==> src/rtl/coin_dispense_sequencer_pkg.sv <==
// -----------------------------------------------------------------------------
// coin_dispense_sequencer_pkg
// Shared definitions for the coin dispenser: sequencer state encoding and the
// servo position codes understood by the servo PWM stage.
// -----------------------------------------------------------------------------
package coin_dispense_sequencer_pkg;

    typedef enum logic [1:0] {
        S_IDLE   = 2'd0,
        S_PUSH   = 2'd1,
        S_RETURN = 2'd2,
        S_DONE   = 2'd3
    } seq_state_t;

    localparam logic [31:0] SERVO_REST = 32'd0;
    localparam logic [31:0] SERVO_PUSH = 32'd1;

endpackage

==> src/rtl/coin_dispense_sequencer_timer.sv <==
// -----------------------------------------------------------------------------
// dwell_timer
// Down-counting dwell timer. Loaded with (dwell-1) on state entry; expired is
// high while the count reads zero, and the count then holds at zero.
// Ports:
//   clk        system clock, rising edge
//   clr        asynchronous active-high clear (count -> 0)
//   load       load load_value on the next rising edge
//   load_value value to load (dwell cycles minus one)
//   expired    count is zero
// -----------------------------------------------------------------------------
module dwell_timer #(
    parameter int unsigned WIDTH = 26
) (
    input  logic             clk,
    input  logic             clr,
    input  logic             load,
    input  logic [WIDTH-1:0] load_value,
    output logic             expired
);

    logic [WIDTH-1:0] r_count;

    always_ff @(posedge clk or posedge clr) begin
        if (clr) begin
            r_count <= '0;
        end else if (load) begin
            r_count <= load_value;
        end else if (r_count != '0) begin
            r_count <= r_count - WIDTH'(1);
        end
    end

    assign expired = (r_count == '0);

endmodule

==> src/rtl/coin_dispense_sequencer.sv <==
// -----------------------------------------------------------------------------
// coin_dispense_sequencer
// Dispenses coin_count coins by cycling a servo between push and rest
// positions, holding each position for a fixed number of clock cycles.
// Ports:
//   clk         system clock, rising edge
//   clr         asynchronous active-high reset
//   start       dispense request, sampled only while idle
//   coin_count  coins to dispense, captured when start is accepted
//   servoCtrl   registered servo position code (SERVO_REST / SERVO_PUSH)
//   busy        high in every state except idle
//   done        one-cycle completion pulse
//   coins_left  coins remaining in the current request
// -----------------------------------------------------------------------------
module coin_dispense_sequencer
    import coin_dispense_sequencer_pkg::*;
#(
    parameter int unsigned PUSH_CYCLES   = 50_000_000,
    parameter int unsigned RETURN_CYCLES = 50_000_000
) (
    input  logic        clk,
    input  logic        clr,
    input  logic        start,
    input  logic [3:0]  coin_count,
    output logic [31:0] servoCtrl,
    output logic        busy,
    output logic        done,
    output logic [3:0]  coins_left
);

    // Timer only ever holds (dwell-1), so clog2 of the longer dwell suffices.
    localparam int unsigned DWELL_MAX = (PUSH_CYCLES > RETURN_CYCLES) ? PUSH_CYCLES : RETURN_CYCLES;
    localparam int unsigned TIMER_W   = (DWELL_MAX > 1) ? $clog2(DWELL_MAX) : 1;
    localparam logic [TIMER_W-1:0] PUSH_LOAD   = TIMER_W'(PUSH_CYCLES - 1);
    localparam logic [TIMER_W-1:0] RETURN_LOAD = TIMER_W'(RETURN_CYCLES - 1);

    seq_state_t         r_state;
    seq_state_t         w_next;
    logic               w_load;
    logic [TIMER_W-1:0] w_load_value;
    logic               w_expired;
    logic [3:0]         r_coins_left;
    logic [3:0]         w_coins_dec;
    logic [31:0]        r_servo;
    logic               r_busy;
    logic               r_done;

    assign w_coins_dec = r_coins_left - 4'd1;

    dwell_timer #(
        .WIDTH (TIMER_W)
    ) u_dwell_timer (
        .clk        (clk),
        .clr        (clr),
        .load       (w_load),
        .load_value (w_load_value),
        .expired    (w_expired)
    );

    always_comb begin
        w_next       = r_state;
        w_load       = 1'b0;
        w_load_value = '0;
        unique case (r_state)
            S_IDLE: begin
                if (start) begin
                    if (coin_count != 4'd0) begin
                        w_next       = S_PUSH;
                        w_load       = 1'b1;
                        w_load_value = PUSH_LOAD;
                    end else begin
                        w_next = S_DONE;
                    end
                end
            end
            S_PUSH: begin
                if (w_expired) begin
                    w_next       = S_RETURN;
                    w_load       = 1'b1;
                    w_load_value = RETURN_LOAD;
                end
            end
            S_RETURN: begin
                if (w_expired) begin
                    if (w_coins_dec != 4'd0) begin
                        w_next       = S_PUSH;
                        w_load       = 1'b1;
                        w_load_value = PUSH_LOAD;
                    end else begin
                        w_next = S_DONE;
                    end
                end
            end
            S_DONE: begin
                w_next = S_IDLE;
            end
            default: begin
                w_next = S_IDLE;
            end
        endcase
    end

    // Outputs are registered from the next state so they line up with it.
    always_ff @(posedge clk or posedge clr) begin
        if (clr) begin
            r_state      <= S_IDLE;
            r_coins_left <= '0;
            r_servo      <= SERVO_REST;
            r_busy       <= 1'b0;
            r_done       <= 1'b0;
        end else begin
            r_state <= w_next;
            r_servo <= (w_next == S_PUSH) ? SERVO_PUSH : SERVO_REST;
            r_busy  <= (w_next != S_IDLE);
            r_done  <= (w_next == S_DONE);
            if (r_state == S_IDLE && start) begin
                r_coins_left <= coin_count;
            end else if (r_state == S_RETURN && w_expired) begin
                r_coins_left <= w_coins_dec;
            end
        end
    end

    assign servoCtrl  = r_servo;
    assign busy       = r_busy;
    assign done       = r_done;
    assign coins_left = r_coins_left;

endmodule

==> config.mk <==
export PLATFORM = asap7
export DESIGN_NAME = coin_dispense_sequencer
export DESIGN_NICKNAME = d
export VERILOG_FILES = /design/src/rtl/coin_dispense_sequencer_pkg.sv /design/src/rtl/coin_dispense_sequencer_timer.sv /design/src/rtl/coin_dispense_sequencer.sv
export SDC_FILE = /design/constraint.sdc
export NUM_CORES = 1
export LEC_CHECK = 0
export BUFFER_PORTS_ARGS = -buffer_cell BUFx2_ASAP7_75t_R
export CAP_MARGIN = 20
export CELL_PAD_IN_SITES_DETAIL_PLACEMENT = 0
export CELL_PAD_IN_SITES_GLOBAL_PLACEMENT = 1
export CORE_ASPECT_RATIO = 1.4
export CORE_MARGIN = 1
export CORE_UTILIZATION = 35
export CORNER = BC
export CTS_CLUSTER_SIZE = 40
export DETAILED_ROUTE_END_ITERATION = 12
export PLACE_DENSITY = 0.68
export SYNTH_ARGS = -nofsm -noshare
export SYNTH_HDL_FRONTEND = slang
export SYNTH_SLANG_ARGS = --single-unit
==> constraint.sdc <==
# times in ps, capacitances in fF
create_clock -name clk -period 266 [get_ports clk]
set_clock_uncertainty 5 [all_clocks]
set_input_delay 53.2 -clock clk [delete_from_list [all_inputs] [get_ports clk]]
set_output_delay 53.2 -clock clk [all_outputs]
set_load 1 [all_outputs]
# == Yosys cells after proc, flatten, opt, wreduce, memory -nomap -nowiden ==
# Index checks and enable logic that the tools add are counted.
# word_totals
register_bits,35
output_inout_bits,38
word_cells,46
# classes
addsub,2
eq_ne,5
muxes,23
n_reduce_logical,10
# ops
cell,n
$mux W26,7
$pmux W26 S3,1
$logic_not A26 Y1,1
$reduce_bool A26 Y1,1
$sub A26 B1 Y26 const B,1
$mux W2,5
$mux W4,2
$pmux W2 S4,1
$reduce_bool A4 Y1,2
$eq A2 B2 Y1 const B,3
$mux W1,6
$reduce_bool A2 Y1,3
$eq A2 B1 Y1 const B,2
$sub A4 B1 Y4 const B,1
$pmux W1 S3,1
$logic_and A1 B1 Y1,2
$logic_not A2 Y1,1

# == Depth between registers and ports, before layout ==
# Gate-level depths: netlist of the first run.
# depth
depth_word,7
depth_mapped,8
depth_no_buf,5

# == Hierarchy ==
# Synthesis of the first run repeated with hierarchy kept, for this count alone.
# hier_totals
cells_unflattened,250
hier_area_um2,35.269
# modules_own_cells
module,instances,cells_each,area_each_um2
dwell_timer,1,156,24.844
coin_dispense_sequencer,1,94,10.425

# == Worst setup path before layout of the first run ==
# OpenSTA, ideal clock, no wires.
# synth_timing
kind,flip-flop to flip-flop
startpoint,register u_dwell_timer.r_count[16]
endpoint,register u_dwell_timer.r_count[10]
setup_time_ps,14.7
arrival_ps,198.7
required_time_ps,246.3
slack_ps,47.7
path_stages_with_launch,8
n_path_buf,2
synth_period_minus_slack_ps,218.3
cell_sequence,DFFASRHQNx1 -> AND5x2 -> AND3x1 -> AND3x1 -> BUFx3 -> BUFx6f -> OA31x2 -> OA21x2
# synth_via
elab_chain_len,4
# synth_rtl
item,line,text
from (decl),coin_dispense_sequencer_timer.sv:22,logic [WIDTH-1:0] r_count;
from (signal assigned),coin_dispense_sequencer_timer.sv:28,r_count <= load_value;
from (signal assigned),coin_dispense_sequencer_timer.sv:30,r_count <= r_count - WIDTH'(1);
$logic_not A26 Y1,coin_dispense_sequencer_timer.sv:34,assign expired = (r_count == '0);
"$mux W26, or another cell as far along",coin_dispense_sequencer.sv:84,if (w_expired) begin
$pmux W26 S3 / $pmux W1 S3 (equally long branches),coin_dispense_sequencer.sv:64,unique case (r_state)
$mux W26 / $reduce_bool A2 Y1 (equally long branches),n/a,
# Several ways; a longest one is shown, not always the timed one.
# A chain may end at the register's enable or synchronous reset.

# == Final worst setup path of the first run ==
# layout_timing
startpoint,register u_dwell_timer.r_count[4]
endpoint,register u_dwell_timer.r_count[10]
# layout_via
elab_chain_len,4
# layout_rtl
item
"parallel branches: the longest is 4 deep, another holds $sub A26 B1 Y26"
# Parallel ways; which one is timed is not known. The select of a mux whose other input is x is not followed.

==> results of run 1 <==
[cell usage in the layout (no fill, tap or decap)]
master / synthesis / layout
AND2x2: 13 / 13
AND2x4: 2 / 2
AND3x1: 13 / 13
AND3x4: 1 / 1
AND4x1: 7 / 7
AND4x2: 6 / 6
AND5x1: 3 / 3
AND5x2: 1 / 1
AO21x1: 34 / 34
AO21x2: 1 / 1
AO221x1: 1 / 1
AO31x2: 7 / 7
AOI211x1: 1 / 1
AOI21x1: 6 / 6
BUFx2: 31 / 14
BUFx3: 5 / 8
BUFx4: 0 / 5
BUFx6f: 3 / 1
BUFx8: 0 / 2
DFFASRHQNx1: 35 / 35
INVx1: 35 / 35
NAND2x1: 8 / 8
NAND2x2: 1 / 1
NAND3x1: 1 / 1
NOR2x1: 1 / 1
OA21x2: 6 / 6
OA31x2: 1 / 1
OAI21x1: 4 / 4
OR3x1: 10 / 10
OR3x2: 1 / 1
OR4x1: 11 / 11
OR5x1: 2 / 2
TIEHIx1: 1 / 35
TIELOx1: 1 / 31
XNOR2x2: 5 / 5
[final cells by class]
type | count | area share
clock buffer | 8 | 0.0239
inverter | 35 | 0.0393
multi-input combinational | 147 | 0.412
sequential | 35 | 0.340
tap | 86 | 0.0643
tie | 66 | 0.0740
timing repair buffer | 22 | 0.0460
[critical path: cells and delay by family, from the launching register on]
kind | cells | cell delay [ps]
DFF | 1 | 54
buffers and inverters | 1 | 28
and+or+nand+nor | 3 | 90
AOI/OAI and AO/OA | 2 | 40
[layer usage]
metal / wire length [µm] / vias up / share of wire / global-route usage
M2: 234 / 1305 / 0.37 / 0.111
M4: 40 / 26 / 0.063 / 0.0175
M3: 336 / 95 / 0.53 / 0.122
M1: - / 903 / - / -
M6: 0 / 0 / 0 / 0
M5: 22 / 0 / 0.035 / 0.0223
M7: 0 / - / 0 / 0
[registers in the layout (all words and copies together) (netlist names)]
signal	cells
done	1
coins_left	4
r_state	2
servoCtrl	1
u_dwell_timer.r_count	26
busy	1
[cell usage after synthesis (2+ instances only)]
cell	number
BUFx6f	3
NAND2x1	8
AND2x4	2
AO31x2	7
AND2x2	13
AOI21x1	6
OR5x1	2
XNOR2x2	5
AO21x1	34
OR4x1	11
BUFx2	31
INVx1	35
AND5x1	3
BUFx3	5
DFFASRHQNx1	35
OR3x1	10
OAI21x1	4
AND4x1	7
AND3x1	13
OA21x2	6
AND4x2	6
[where the power goes]
| group | leakage [µW] | internal [µW] | switching, µW | total (µW) |
|---|---|---|---|---|
| Sequential | 0.00415 | 229 | 52.4 | 281 |
| Clock | 0.000728 | 83.4 | 67.5 | 151 |
| Combinational | 0.0147 | 105 | 97.6 | 202 |
| Total | 0.0196 | 417 | 218 | 635 |
[cells by family after synthesis]
logic type	after synthesis	share of synthesized area
AND/OR/NAND/NOR	81	0.241
buffers and inverters	75	0.140
AO/OA/AOI/OAI	61	0.205
flip-flops	35	0.388
XOR/XNOR	5	0.0234
other	2	0.00256
[final timing paths]
kind / startpoint / to / slack (ps)
hold / removal: coin_count[0] / coins_left[0] / 30
setup / recovery: u_dwell_timer.r_count[4] / u_dwell_timer.r_count[10] / 30
max in group asynchronous: clr / u_dwell_timer.r_count[22] / 168
setup reg to reg: u_dwell_timer.r_count[4] / u_dwell_timer.r_count[10] / 30
min in group asynchronous: clr / u_dwell_timer.r_count[3] / 33
hold reg to reg: u_dwell_timer.r_count[7] / u_dwell_timer.r_count[7] / 46
[per-stage QoR]
step	hold WS [ps]	util	cell area [µm²]	power (µW)	instances
floorplan	41.8	-	37.0	460	323
global placement	45.8	0.394	38.1	488	391
detailed placement	45.9	0.394	38.1	488	391
CTS	29.2	0.404	39.0	640	399
global route	28.9	0.404	39.0	659	399
finish	30.5	0.404	39.0	635	399
==> results.yml, run 1 <==
outcome:
  status: "complete, no violations"
worst_setup_path:
  crit_arrival_ps: 260
  max_stage_delay_ps: 54
  start_kind: "flop"
  criticalPathCategory: "reg2reg"
  r2r_cells: 6
  endpoint_kind: "flop"
  worstPathCellList: "AND4x1 > AND2x4 > AND3x1 > BUFx3 > OA31x2 > OA21x2"
  critPathSlowestCell: "DFFASRHQNx1"
  required_ps: 289
  critPathMaxFanout: 19
logic_synthesis:
  synth_cells: 259
  synth_top_cell_area_share: 0.388
  netlist_area_um2: 34.2
  async_flop_share: 1.00
  synthTopCellsByArea: "DFFASRHQNx1, AO21x1, BUFx2, AO31x2, INVx1"
  synthFlopType: "DFFASRHQNx1"
  ys_ff_latch: 35
  synth_warnings: 1
  yosys.area.top_type: "DFFASRHQNx1"
  yosysSeqAreaShare: 0.388
  synth_area_per_cell_um2: 0.132
  synthDistinctLibCells: 34
clock_tree:
  clock_path_buffers: 2
  clk_latency_ps: 41
  cts_setup_buffers: 0
  cts.sinks: 35
  hold_buffers: 0
  htree_levels: 2
  clk_pin_slew_ps: 17
  cts_tree: "done"
  cts_buffers: 5
  cts_resized: 0
  cts-root-buf: "BUFx4"
grt:
  grt_usage: 0.0563
  globalRouteOverflowTotal: 0
  grt_pass1_wl_mm: 1.04
  grt_pass1_vias: 2226
  grt_max_degree: 20
timing:
  worstMarginPinSlew_ps: 115
  fmax_ghz: 4.23
  max_slew_margin: 0.641
  final_max_slew_viol_count: 0
  min_period_ps: 236
  period_share: 0.888
  final-hold-violation-count: 0
  fin_setup_tns_ps: 0
  rsz0062_at_grt: "false"
  timing.final.ws_setup_ps: 29.7
  setup_viol_count_final: 0
floorplan:
  coreArea_um2: 96.5
  start_util: 0.354
  io_pins: 45
  die_h_um: 13.7
  die_x_um: 10.4
  fp-row-count: 43
  die_area_um2: 142
min_path:
  whs_path_depth: 3
  hold_class: "in2reg"
finish:
  n_antenna_cell: 0
  multi_input_comb_area_um2: 16.1
  syn_to_final_growth_pct: 14.0
  nets: 319
  nFillCells: 529
  regArea_um2: 13.3
  drive_above_1_share: 0.240
power_and_ir_drop:
  p_leak_uw: 0.0196
  p_per_area_nw_per_um2: 16300
  max-vdd-ir-drop_uv: 4400
routing:
  wirelength_um: 633
  firstDrtPassIters: 4
  drtIter0Drc: 55
  route.vias.total: 2329
  antenna_left: 0
  drc: 0
  routed_via_density: 5.84
  routedWlPerCell_um: 1.59
placement:
  port_buffers: 13
  dp_slack_ps: 34.5
  routabilityCongestion: 0.514
  hpwl_um: 467
job:
  drv_cap: 0
Power figures use the tool's default switching activity.
==> inputs of run 2 (changes only) <==
--- a/config.mk
+++ b/config.mk
@@ -16,6 +16,7 @@
 export CTS_CLUSTER_SIZE = 40
 export DETAILED_ROUTE_END_ITERATION = 12
 export PLACE_DENSITY = 0.68
+export RECOVER_POWER = 25
 export SYNTH_ARGS = -nofsm -noshare
 export SYNTH_HDL_FRONTEND = slang
 export SYNTH_SLANG_ARGS = --single-unit
==> run 2 against run 1 <==
Die area unchanged. Non-clock buffer count unchanged. Hold slack unchanged. Routed wire length down 0.16%. Largest power group unchanged. First-iteration DRC count unchanged. Maximum frequency unchanged.
==> results.yml, run 2 (synthesized netlist as in run 1, its figures left out) <==
outcome:
  status: "complete, no violations"
placement:
  port_buffers: 13
  dp_slack_ps: 34.5
  routabilityCongestion: 0.514
  hpwl_um: 467
timing:
  fin_setup_tns_ps: 0
  setup_viol_count_final: 0
  period_share: 0.888
  worstMarginPinSlew_ps: 110
  fmax_ghz: 4.23
  timing.final.ws_setup_ps: 29.7
  max_slew_margin: 0.656
  rsz0062_at_grt: "false"
  min_period_ps: 236
  final-hold-violation-count: 0
  final_max_slew_viol_count: 0
finish:
  syn_to_final_growth_pct: 13.8
  max_flop_register: "u_dwell_timer.r_count"
  nets: 319
  largest_register_ffs: 26
  final_cell_mix: "INVx1, DFFASRHQNx1, TIEHIx1, AO21x1, TIELOx1"
  n_antenna_cell: 0
  drive_above_1_share: 0.240
clock_tree:
  clock_path_buffers: 2
  cts-root-buf: "BUFx4"
  cts_setup_buffers: 0
  htree_levels: 2
  clk_pin_slew_ps: 17
  cts_resized: 0
  cts.sinks: 35
  hold_buffers: 0
  clk_latency_ps: 41
  cts_tree: "done"
  cts_buffers: 5
power_and_ir_drop:
  p_leak_uw: 0.0195
  max-vdd-ir-drop_uv: 4400
  p_per_area_nw_per_um2: 16300
min_path:
  hold_class: "in2reg"
  hp-start: "coin_count[0]"
  whs_path_depth: 3
job:
  drv_cap: 0
grt:
  grt_pass1_wl_mm: 1.04
  globalRouteOverflowTotal: 0
  grt_pass1_vias: 2226
  grt_max_degree: 20
  grt_usage: 0.0563
routing:
  routed_via_density: 5.84
  routedWlPerCell_um: 1.58
  drc: 0
  drtIter0Drc: 55
  route.vias.total: 2329
  wirelength_um: 632
  antenna_left: 0
  firstDrtPassIters: 4
worst_setup_path:
  critPathLaunch: "u_dwell_timer.r_count[4]"
  worstPathCellList: "AND4x1 > AND2x4 > AND3x1 > BUFx3 > OA31x2 > OA21x2"
  required_ps: 289
  endpoint_kind: "flop"
  r2r_cells: 6
  criticalPathCategory: "reg2reg"
  critPathMaxFanout: 19
  reg2reg_from: "u_dwell_timer.r_count[4]"
  critPathSlowestCell: "DFFASRHQNx1"
  max_stage_delay_ps: 54
  crit_arrival_ps: 260
  start_kind: "flop"
floorplan:
  die_area_um2: 142
  io_pins: 45
  die_x_um: 10.4
  start_util: 0.354
  die_h_um: 13.7
  fp-row-count: 43
  coreArea_um2: 96.5
## run 2: stage by stage
step                      total power (µW)  hold slack [ps]  instance area [µm²]   util  instances
after floorplan                        460             41.8                 37.0      -        323
after global placement                 488             45.8                 38.1  0.394        391
after detailed placement               488             45.9                 38.1  0.394        391
after CTS                              640             29.2                 39.0  0.404        399
after global routing                   659             28.9                 38.9  0.403        399
final                                  634             30.5                 38.9  0.403        399
## run 2: power breakdown
group	internal (µW)	switching, µW
combinational	104	97.5
clock	83.4	67.5
sequential	229	52.4
total	417	217
## run 2: routing by layer
metal  GRT usage  wire, µm  vias to the layer above
M7             0         0                        -
M6             0         0                        0
M5        0.0223        22                        0
M4        0.0175        40                       26
M3         0.122       335                       95
M2         0.111       234                     1305
M1             -         -                      903
## run 2: final timing paths
| kind | to | slack, ps |
|---|---|---|
| max | u_dwell_timer.r_count[10] | 30 |
| min | coins_left[0] | 30 |
| max reg2reg | u_dwell_timer.r_count[10] | 30 |
| min reg2reg | u_dwell_timer.r_count[7] | 46 |
| max in group asynchronous | u_dwell_timer.r_count[22] | 156 |
| min in group asynchronous | u_dwell_timer.r_count[3] | 31 |
## run 2: final cells by class
| cell class | count | area [µm²] |
|---|---|---|
| multi-input combinational | 147 | 16.1 |
| clock buffer | 8 | 0.933 |
| tap | 86 | 2.51 |
| tie | 66 | 2.89 |
| inverter | 35 | 1.53 |
| sequential | 35 | 13.3 |
| timing repair buffer | 22 | 1.72 |
| fill | 531 | 57.6 |
## run 2: worst max-delay path: cells and delay by family, from the launching register on
kind	cells	cell delay, ps
AOI/OAI and AO/OA	2	40
buffers and inverters	1	28
DFF	1	54
and+or+nand+nor	3	90
==> inputs of run 3 (changes only) <==
--- a/config.mk
+++ b/config.mk
@@ -5,6 +5,7 @@
 export SDC_FILE = /design/constraint.sdc
 export NUM_CORES = 1
 export LEC_CHECK = 0
+export ABC_AREA = 1
 export BUFFER_PORTS_ARGS = -buffer_cell BUFx2_ASAP7_75t_R
 export CAP_MARGIN = 20
 export CELL_PAD_IN_SITES_DETAIL_PLACEMENT = 0
==> run 3 against run 2 <==
Routed wire length decreased by 8.7%. Maximum frequency decreased by 3.8%. Area after synthesis decreased by 0.55%. Final cell count increased by 1.0%. Worst setup slack got worse by 9.4 ps. Sequential share of layout area decreased by 0.29 points. Synthesized cell count increased by 0.39%. Clock-buffer cell count unchanged. Via count decreased by 11%. Critical path type unchanged. Largest power group is now the clock network.
==> results.yml, run 3 <==
outcome:
  status: "complete, no violations"
logic_synthesis:
  synthDistinctLibCells: 28
  synth_area_per_cell_um2: 0.131
  synth_cells: 260
  ys_ff_latch: 35
  yosys.area.top_type: "DFFASRHQNx1"
  synth_top_cell_area_share: 0.390
  synthFlopType: "DFFASRHQNx1"
  async_flop_share: 1.00
  synthTopCellsByArea: "DFFASRHQNx1, NAND2x1, BUFx2, NOR2x1, XOR2x2"
  yosysSeqAreaShare: 0.390
  synth_common_cells: "DFFASRHQNx1, INVx1, BUFx2, NAND2x1, NOR2x1"
  synth_warnings: 1
  netlist_area_um2: 34.0
power_and_ir_drop:
  finalPower_uw: 304
  max-vdd-ir-drop_uv: 2780
  p_leak_uw: 0.0217
  p_per_area_nw_per_um2: 7730
routing:
  drc: 0
  routedWlPerCell_um: 1.43
  drtIter0Drc: 29
  routed_via_density: 5.14
  wirelength_um: 577
  firstDrtPassIters: 3
  route.vias.total: 2072
  antenna_left: 0
finish:
  finalNonFillerCells: 403
  nets: 325
  drive_above_1_share: 0.226
  max_flop_register: "u_dwell_timer.r_count"
  n_antenna_cell: 0
  nFillCells: 506
  final_cell_mix: "INVx1, DFFASRHQNx1, TIEHIx1, NAND2x1, TIELOx1"
  largest_register_ffs: 26
  syn_to_final_growth_pct: 15.4
floorplan:
  die_x_um: 10.3
  coreArea_um2: 93.7
  io_pins: 45
  fp-row-count: 42
  start_util: 0.363
  die_h_um: 13.7
  die_area_um2: 141
worst_setup_path:
  endpoint_kind: "flop"
  crit_arrival_ps: 268
  r2r_cells: 10
  criticalPathCategory: "reg2reg"
  r2r-end: "u_dwell_timer.r_count[16]"
  critPathMaxFanout: 11
  start_kind: "flop"
  worstPathCellList: "NAND2x2 > NOR2x2 > NAND2x2 > NOR2x2 > NAND2x2 > INVx4 > AOI21x1 > NAND2x2 > BUFx6f > AOI21x1"
  crit_family: "simple AND/OR/NAND/NOR gates"
  reg2reg_slack_ps: 20
  critPathSlowestCell: "DFFASRHQNx1"
  timing.critical_path.buf_inv: 2
  cpMostUsedCell: "NAND2x2"
  max_stage_delay_ps: 55
  path_depth: 10
  reg2reg_from: "u_dwell_timer.r_count[0]"
  required_ps: 288
timing:
  worstMarginPinSlew_ps: 111
  rsz0062_at_grt: "false"
  max_slew_margin: 0.653
  setup_viol_count_final: 0
  fin_setup_tns_ps: 0
  min_period_ps: 246
  fmax_ghz: 4.07
  final-hold-violation-count: 0
  period_share: 0.924
  final_max_slew_viol_count: 0
job:
  drv_cap: 0
min_path:
  hp-start: "u_dwell_timer.r_count[25]"
  hold_end: "u_dwell_timer.r_count[25]"
  hold_class: "reg2reg"
  whs_path_depth: 1
grt:
  grt_pass1_vias: 2063
  grt_max_degree: 36
  grt_pass1_wl_um: 923
  globalRouteOverflowTotal: 0
  grt_usage: 0.0525
clock_tree:
  htree_levels: 2
  cts_buffers: 5
  cts-root-buf: "BUFx4"
  clk_latency_ps: 41
  clock_path_buffers: 2
  cts_resized: 0
  cts_tree: "done"
  clk_pin_slew_ps: 16
  hold_buffers: 0
  cts.sinks: 35
  cts_setup_buffers: 0
placement:
  routabilityCongestion: 0.530
  hpwl_um: 464
  dp_cells: 393
  port_buffers: 13
run 3: cell types whose count changed in the layout (fill, tap and decap cells not counted), moves of 6 or more:
cell,before,now
AND2x2,13,4
NOR2x1,1,22
NAND2x1,8,31
OR3x1,10,0
OAI21x1,4,14
OR4x1,11,2
AND4x2,6,0
XOR2x2,0,11
AO31x2,7,0
AO21x1,34,13
run 3: layout make-up:
class,instances,area (µm²),share of cell area
inverters,37,1.68,0.0427
multi-input cells,151,16.3,0.414
clock buffers,8,0.889,0.0227
tie cells,66,2.89,0.0735
flip-flops and latches,35,13.3,0.338
repair buffers,22,1.84,0.0468
well taps,84,2.45,0.0624
run 3: worst reg2reg max path, stage by stage, from the launching register on:
cell and delay [ps]:
DFFASRHQNx1 55, NAND2x2 19, NOR2x2 19, NAND2x2 23, NOR2x2 15, NAND2x2 18, INVx4 12, AOI21x1 20
NAND2x2 15, BUFx6f 20, AOI21x1 12
run 3: cells by family (layout without fill, tap and decap cells):
| group | count (synthesis) | after routing | share of synthesized area |
|---|---|---|---|
| xor+xnor | 18 | 18 | 0.0848 |
| simple gates | 89 | 89 | 0.254 |
| flops | 35 | 35 | 0.390 |
| buf+inv | 72 | 67 | 0.130 |
| other cells | 2 | 66 | 0.00257 |
| compound gates | 44 | 44 | 0.139 |
run 3: how the worst max path moves through the flow:
stage / start / endpoint
floorplan: u_dwell_timer.r_count[0] / u_dwell_timer.r_count[24]
global placement: u_dwell_timer.r_count[0] / u_dwell_timer.r_count[21]
detailed placement: u_dwell_timer.r_count[0] / u_dwell_timer.r_count[14]
CTS: u_dwell_timer.r_count[0] / u_dwell_timer.r_count[21]
global route: u_dwell_timer.r_count[0] / u_dwell_timer.r_count[16]
finish: u_dwell_timer.r_count[0] / u_dwell_timer.r_count[16]
run 3: where the power goes:
group / switching [µW] / total [µW] / internal, µW
Clock: 64.8 / 145 / 79.7
Combinational: 13.8 / 15.9 / 2.14
Sequential: 0 / 143 / 143
Total: 78.6 / 304 / 225
run 3: metal layers:
| layer | global-route usage | vias up | part of all wire | wire length, µm |
|---|---|---|---|---|
| M6 | 0 | 0 | 0 | 0 |
| M7 | 0 | - | 0 | 0 |
| M5 | 0.0238 | 0 | 0.052 | 30 |
| M4 | 0.0217 | 32 | 0.066 | 38 |
| M2 | 0.0859 | 1125 | 0.32 | 185 |
| M1 | - | 835 | - | - |
| M3 | 0.123 | 80 | 0.56 | 324 |
run 3: per-stage QoR:
stage	utilization	hold slack, ps	setup WS [ps]	area (µm²)
after floorplan	-	33.2	18.6	36.8
after global placement	0.407	35.9	12.6	38.1
after detailed placement	0.407	35.8	9.75	38.1
after CTS	0.416	32.5	7.81	39.0
after global routing	0.419	38.0	9.38	39.3
final	0.419	36.0	20.3	39.3
